$ cat config.mk
export PLATFORM = asap7
export DESIGN_NAME = instr_loader
export DESIGN_NICKNAME = d
export VERILOG_FILES = /design/src/rtl/instr_loader.sv
export SDC_FILE = /design/constraint.sdc
export NUM_CORES = 1
export LEC_CHECK = 0
export BUFFER_PORTS_ARGS = -buffer_cell BUFx4_ASAP7_75t_R
export CAP_MARGIN = 10
export CORE_UTILIZATION = 45
export CORNER = BC
export CTS_CLUSTER_SIZE = 28
export DETAILED_ROUTE_END_ITERATION = 10
export PLACE_DENSITY = 0.67
export SLEW_MARGIN = 10
export SYNTH_ARGS = -nofsm -noshare
export SYNTH_HDL_FRONTEND = slang
export SYNTH_SLANG_ARGS = --single-unit
$ cat constraint.sdc
# times in ps, capacitances in fF
create_clock -name clk -period 280 [get_ports clk]
set_input_delay 14 -clock clk [delete_from_list [all_inputs] [get_ports clk]]
set_output_delay 14 -clock clk [all_outputs]
set_load 5 [all_outputs]
$ cat src/rtl/instr_loader.sv
// Boot-image loader: parses a 4-byte little-endian length header, then streams
// payload bytes into instruction memory while holding the core in reset.
module instr_loader #(
    parameter logic [31:0] BASE_ADDR     = 32'hBFC00000,
    parameter int unsigned MEM_BYTES     = 4096,
    parameter int unsigned ADDRESS_WIDTH = 32,
    parameter int unsigned DATA_WIDTH    = 8
) (
    input  logic                     clk,
    input  logic                     rst,
    input  logic                     start_i,
    input  logic                     s_valid_i,
    input  logic [DATA_WIDTH-1:0]    s_data_i,
    output logic                     s_ready_o,
    output logic                     we_o,
    output logic [ADDRESS_WIDTH-1:0] waddr_o,
    output logic [DATA_WIDTH-1:0]    wdata_o,
    output logic                     cpu_rst_o,
    output logic                     done_o,
    output logic                     err_o,
    output logic [7:0]               checksum_o
);
    localparam int unsigned LEN_W     = 32;
    localparam int unsigned HDR_BYTES = 4;

    typedef enum logic [2:0] {
        S_HDR  = 3'd0,
        S_EVAL = 3'd1,
        S_LOAD = 3'd2,
        S_DONE = 3'd3,
        S_ERR  = 3'd4
    } state_t;

    state_t                   r_state;
    state_t                   w_next;
    logic [1:0]               r_hdr_cnt;
    logic [LEN_W-1:0]         r_len;
    logic [ADDRESS_WIDTH-1:0] r_cnt;
    logic                     r_ready;
    logic                     r_we;
    logic                     r_cpu_rst;
    logic                     r_done;
    logic                     r_err;
    logic [ADDRESS_WIDTH-1:0] r_waddr;
    logic [DATA_WIDTH-1:0]    r_wdata;
    logic [7:0]               r_sum;

    logic w_fire;
    logic w_last;
    logic w_rearm;
    logic w_ready_d;
    logic w_cpu_rst_d;
    logic w_done_d;
    logic w_err_d;

    assign w_fire  = s_valid_i && r_ready;
    assign w_last  = (LEN_W'(r_cnt) == (r_len - LEN_W'(1)));
    assign w_rearm = start_i && ((r_state == S_DONE) || (r_state == S_ERR));

    always_ff @(posedge clk) begin
        if (rst) begin
            r_state <= S_HDR;
        end else begin
            r_state <= w_next;
        end
    end

    // S_EVAL is the single cycle in which the assembled length is judged
    always_comb begin
        w_next = r_state;
        case (r_state)
            S_HDR: begin
                if (w_fire && (r_hdr_cnt == 2'(HDR_BYTES - 1))) begin
                    w_next = S_EVAL;
                end
            end
            S_EVAL: begin
                if (r_len == '0) begin
                    w_next = S_DONE;
                end else if (r_len > LEN_W'(MEM_BYTES)) begin
                    w_next = S_ERR;
                end else begin
                    w_next = S_LOAD;
                end
            end
            S_LOAD: begin
                if (w_fire && w_last) begin
                    w_next = S_DONE;
                end
            end
            S_DONE, S_ERR: begin
                if (start_i) begin
                    w_next = S_HDR;
                end
            end
            default: w_next = S_HDR;
        endcase
    end

    always_comb begin
        w_ready_d   = 1'b0;
        w_cpu_rst_d = 1'b1;
        w_done_d    = 1'b0;
        w_err_d     = 1'b0;
        case (w_next)
            S_HDR, S_LOAD: w_ready_d = 1'b1;
            S_DONE: begin
                w_done_d    = 1'b1;
                w_cpu_rst_d = 1'b0;
            end
            S_ERR:   w_err_d = 1'b1;
            default: w_ready_d = 1'b0;
        endcase
    end

    // Status flags are registered from the next state so they line up with the last write
    always_ff @(posedge clk) begin
        if (rst) begin
            r_hdr_cnt <= '0;
            r_len     <= '0;
            r_cnt     <= '0;
            r_we      <= 1'b0;
            r_waddr   <= ADDRESS_WIDTH'(BASE_ADDR);
            r_wdata   <= '0;
            r_sum     <= '0;
            r_ready   <= 1'b1;
            r_cpu_rst <= 1'b1;
            r_done    <= 1'b0;
            r_err     <= 1'b0;
        end else begin
            r_ready   <= w_ready_d;
            r_cpu_rst <= w_cpu_rst_d;
            r_done    <= w_done_d;
            r_err     <= w_err_d;
            r_we      <= 1'b0;
            if (w_rearm) begin
                r_hdr_cnt <= '0;
                r_len     <= '0;
                r_cnt     <= '0;
                r_waddr   <= ADDRESS_WIDTH'(BASE_ADDR);
                r_wdata   <= '0;
                r_sum     <= '0;
            end else if (w_fire && (r_state == S_HDR)) begin
                r_len[{r_hdr_cnt, 3'b000} +: 8] <= 8'(s_data_i);
                r_hdr_cnt                       <= r_hdr_cnt + 2'd1;
            end else if (w_fire && (r_state == S_LOAD)) begin
                r_we    <= 1'b1;
                r_waddr <= ADDRESS_WIDTH'(BASE_ADDR) + r_cnt;
                r_wdata <= s_data_i;
                r_sum   <= r_sum + 8'(s_data_i);
                r_cnt   <= r_cnt + ADDRESS_WIDTH'(1);
            end
        end
    end

    assign s_ready_o  = r_ready;
    assign we_o       = r_we;
    assign waddr_o    = r_waddr;
    assign wdata_o    = r_wdata;
    assign cpu_rst_o  = r_cpu_rst;
    assign done_o     = r_done;
    assign err_o      = r_err;
    assign checksum_o = r_sum;

endmodule

### Word-level counts from Yosys, hierarchy flattened

Index checks and enable logic that the tools add are counted.

| operators by class | value |
|---|---|
| add/subtract/negate cells | 6 |
| $lt $le $gt $ge | 1 |
| equality and inequality tests | 9 |
| shifts and indexed selects | 2 |
| multiplexer cells | 12 |
| bitwise operators | 1 |
| reduce and logical (&&, ||, !) cells | 15 |

Operator list:

| cell | count |
|---|---|
| $add 32x1->32 const B | 1 |
| $add 32x32->32 const A | 1 |
| $bwmux 32 | 1 |
| $eq 32x32->1 | 1 |
| $gt 32x13->1 const B | 1 |
| $logic_not 32->1 | 1 |
| $shift 8x7->32 const A | 1 |
| $shiftx 8x7->32 | 1 |
| $sub 32x1->32 const B | 1 |
| $mux 3 | 5 |
| $eq 3x2->1 const B | 4 |
| $pmux 3 s4 | 1 |
| $add 8x8->8 | 1 |
| $neg 5->7 | 1 |
| $eq 3x3->1 const B | 2 |
| $logic_and 1x1->1 | 6 |
| $logic_not 3->1 | 2 |
| $reduce_or 2->1 | 3 |
| $mux 1 | 5 |
| $eq 3x1->1 const B | 1 |
| $reduce_or 3->1 | 1 |
| $add 2x1->2 const B | 1 |
| $eq 2x2->1 const B | 1 |
| $reduce_and 2->1 | 1 |
| other kinds (2) | 2 |

| storage, ports and cells | value |
|---|---|
| bits in registers | 122 |
| input bits | 12 |
| output and inout bits | 53 |
| word-level logic and storage cells | 58 |

### Logic depth before layout (Yosys ltp)

| depth | value |
|---|---|
| word-level depth | 8 |
| depth in mapped cells | 15 |
| gate-level depth less buffers | 15 |

### Worst setup path after synthesis

Ideal clock, no wire load.

| timing path | value |
|---|---|
| path type | register -> register |
| start | register r_sum[0], in the netlist checksum_o[0] |
| end | register r_sum[7], in the netlist checksum_o[7] |
| setup time | 15.3 ps |
| data arrival time | 289.0 ps |
| data required time | 264.7 ps |
| setup slack | -24.3 ps |
| stages on the path, launching flop included | 16 |
| path buffers | 0 |
| period minus slack after synthesis | 304.3 ps |
| cell sequence | DFFHQNx1 -> INVx1 -> AND2x2 -> FAx1 -> INVx1 -> FAx1 -> INVx1 -> FAx1 -> INVx1 -> FAx1 -> INVx1 -> FAx1 -> FAx1 -> XNOR2x2 -> OR3x1 -> AND3x1 |

| on the way | value |
|---|---|
| word-level cells in the longest chain between the ends | 1 |

Ends and longest elaborated chain:

| item | line | RTL |
|---|---|---|
| start, declared | 46 | `logic [7:0] r_sum;` |
| start signal, assigned | 150 | `r_sum <= r_sum + 8'(s_data_i);` |
| $add 8x8->8 | 150 |  |

Every way passes these cells.
A chain may end at the register's enable or synchronous reset.

### Worst setup path after layout

| timing path | value |
|---|---|
| start | register r_sum[0], in the netlist checksum_o[0] |
| end | register r_sum[6], in the netlist checksum_o[6] |

The elaborated chain is that of the path after synthesis.

==> flow_metrics.tcl <==
set metrics [dict create \
    min_period_ps 293 \
    final_common_cell "DFFHQNx1" \
    antenna_cells 0 \
    cts_buffers 17 \
    cts_sinks 121 \
    avgRoutedWirePerCell_um 1.96 \
    final_cell_mix "DFFHQNx1 (118), INVx1 (94), NAND2x1 (82), OA211x2 (76), BUFx4 (65)" \
    drtIter0Drc 219 \
    clock.fmax_mhz 3410 \
    synth_comb_area_leader "simple AND/OR/NAND/NOR gates" \
    async_flop_share_pct 0 \
    fin_worst_skew_ps 3.42 \
    grt_pass1_vias 6375 \
    yosys_register_bits 121 \
    pin_count 65 \
    port_buffers 64 \
    route.vias.total 6961 \
    die_w_um 16.6 \
    setup_viol 2 \
    grt-ovfl-total 0 \
    rows 53 \
    synth_xor_area_share_pct 10.9 \
    synthesis.area_um2 96.0 \
    finalNonFillerCells 979 \
    leakage_nw 87.5 \
    hold_path_class "in2reg" \
    initial_core_util_pct 46.2 \
    ant_nets 0 \
    h-tree-depth 4 \
    hold_ws_ps 4.13 \
    syn_to_final_growth_pct 20.0 \
    place.gp.congestion 0.584 \
    nets 878 \
    finalCritPeriodShare_pct 105 \
    die_y_um 16.6 \
    grt_usage_pct 8.61 \
    root_buffer "BUFx4" \
    critPathKind "reg2reg" \
    power.share.switching_pct 24.0 \
    dp_cells 929 \
    critical_path.endpoint_type "register" \
    synth.net_count 764 \
    route.detailed.drc 0 \
    pwr-share-seq_pct 37.3 \
    power_density_nw_per_um2 15900 \
    intPower_mw 1.39 \
    dieArea_um2 276 \
    required_ps 339 \
    ir_worst_vdd_v 0.00491 \
    hold-path-cell-count 5 \
    yosys.area.top_type "DFFHQNx1" \
    slew_violations 0 \
    grt_pass1_wl_um 3120 \
    tightest_slew_ps 100 \
    drive_gt1_share_pct 46.4 \
    p_clk_share_pct 46.7 \
    rr_worst_depth 14 \
    clk_latency_ps 62 \
    crit_path_start_kind "register" \
    worst-path-max-fanout 3 \
    fill_cells 1019 \
    yosysWarnings 1 \
    failed_checks "negative setup slack" \
    core_region_area_um2 208 \
    max_cap_viol_count 0 \
    rsz0062_at_grt "yes" \
    synthDistinctLibCells 31 \
    setup_tns_ps -25.2 \
    path_clk_slew_ps 11 \
    synth-simple-area-share_pct 27.0 \
    synthFlopType "DFFHQNx1" \
    synth_top_cell_area_share_pct 36.8 \
    first_pass_iters 4 \
    clk_path_buf_depth 2 \
    max_slew_margin_pct 68.7 \
    switchingPower_uw 439 \
    grt_max_degree 63 \
    synth_adder_area_share_pct 1.41 \
    finalPower_mw 1.83 \
    synth_cells 746 \
    seq_area_frac_synth_pct 36.8 \
    vias_per_cell 7.11 \
    hold_viol 0 \
    ys_top_cells_by_area "DFFHQNx1 (37%), OA211x2 (9.2%), XNOR2x2 (8.5%), NAND2x1 (7.5%), INVx1 (4.3%)" \
    synth_compound_area_share_pct 15.3 \
    layout_setup_ws_ps -12.9 \
    status "finished, violations left" \
    hpwl_um 1410 \
    cts_tree "built" \
    wirelength_um 1920 \
    cp.arrival_ps 352 \
    p_comb_share_pct 16.0 \
    avgSynthCellArea_um2 0.129 \
]
critical path, cell delays in order (launching register included):
cell      delay [ps]
DFFHQNx1          41
INVx2             10
AND2x4            16
FAx1              14
INVx1             12
FAx1              17
INVx1             13
FAx1              18
INVx1             12
FAx1              17
INVx1             12
FAx1              25
FAx1              35
OR2x2             19
OA211x2           26
final timing paths:
kind / startpoint / to / slack [ps]
hold / removal: rst / r_state[0] / 4
setup / recovery: checksum_o[0] / checksum_o[6] / -13
setup reg to reg: checksum_o[0] / checksum_o[6] / -13
hold reg to reg: waddr_o[22] / waddr_o[22] / 45
layer usage:
layer	part of all wire, %	routed length [um]	GRT usage (%)
M2	40	772	19.8
M3	50	958	17.5
M4	7.8	150	2.57
M5	1.9	36	1.95
M6	0	0	0
M7	0	0	0
sequential cells by signal, indices dropped and copies added, names as in the netlist:
register / cells
r_cnt: 32
r_len: 32
waddr_o: 32
checksum_o: 8
wdata_o: 8
r_state: 3
r_hdr_cnt: 2
cpu_rst_o: 1
done_o: 1
s_ready_o: 1
we_o: 1
power by group through the flow:
stage                     registers, mW  clock network, mW  logic (mW)
final                             0.683              0.853       0.292
after global routing              0.683              0.882       0.303
after CTS                         0.682              0.859       0.292
after detailed placement          0.702                  0       0.285
after global placement            0.702                  0       0.282
after floorplan                   0.705                  0       0.226
per-stage QoR:
step	setup WS (ps)	area [um2]	utilization (%)
2_1_floorplan	-15.0	96.2	-
5_1_grt	-24.4	115	55.4
3_3_place_gp	-7.92	108	51.9
3_5_place_dp	-15.3	108	51.9
4_1_cts	-11.4	115	55.4
6_report	-12.9	115	55.4
logic make-up (layout without fill, tap and decap cells):
| group | count (synthesis) | after routing |
|---|---|---|
| DFF | 121 | 121 |
| adders and majority gates | 7 | 7 |
| xor gates and xnor gates | 65 | 65 |
| and+or+nand+nor | 278 | 278 |
| AOI/OAI and AO/OA | 125 | 125 |
| buffers and inverters | 150 | 277 |
repair_timing:
item | CTS | global route
hold buffers | 18 | 0
resized for setup | 1 | 3
setup buffers | 0 | 0
setup endpoints to repair | 6 | 6
hold endpoints to repair | 41 | 0
pin swaps | 0 | 2
layout make-up:
| type | instances | area [um2] | share of cell area (%) |
|---|---|---|---|
| sequential | 121 | 35.3 | 30.7 |
| timing repair buffer | 149 | 13.9 | 12.1 |
| clock inverter | 6 | 0.496 | 0.430 |
| tap | 106 | 3.09 | 2.68 |
| multi-input combinational | 475 | 52.6 | 45.7 |
| inverter | 96 | 4.24 | 3.68 |
| clock buffer | 26 | 5.48 | 4.76 |
Yosys cell counts, types with 15 or more instances:
cell type	count
OR3x1	25
OR2x2	28
DFFHQNx1	121
OA211x2	76
BUFx2	49
XNOR2x2	51
OAI21x1	15
AND3x1	44
NAND2x1	82
AND2x2	29
AND4x1	23
INVx1	95
Note: power is estimated with default switching activity, not from simulation.
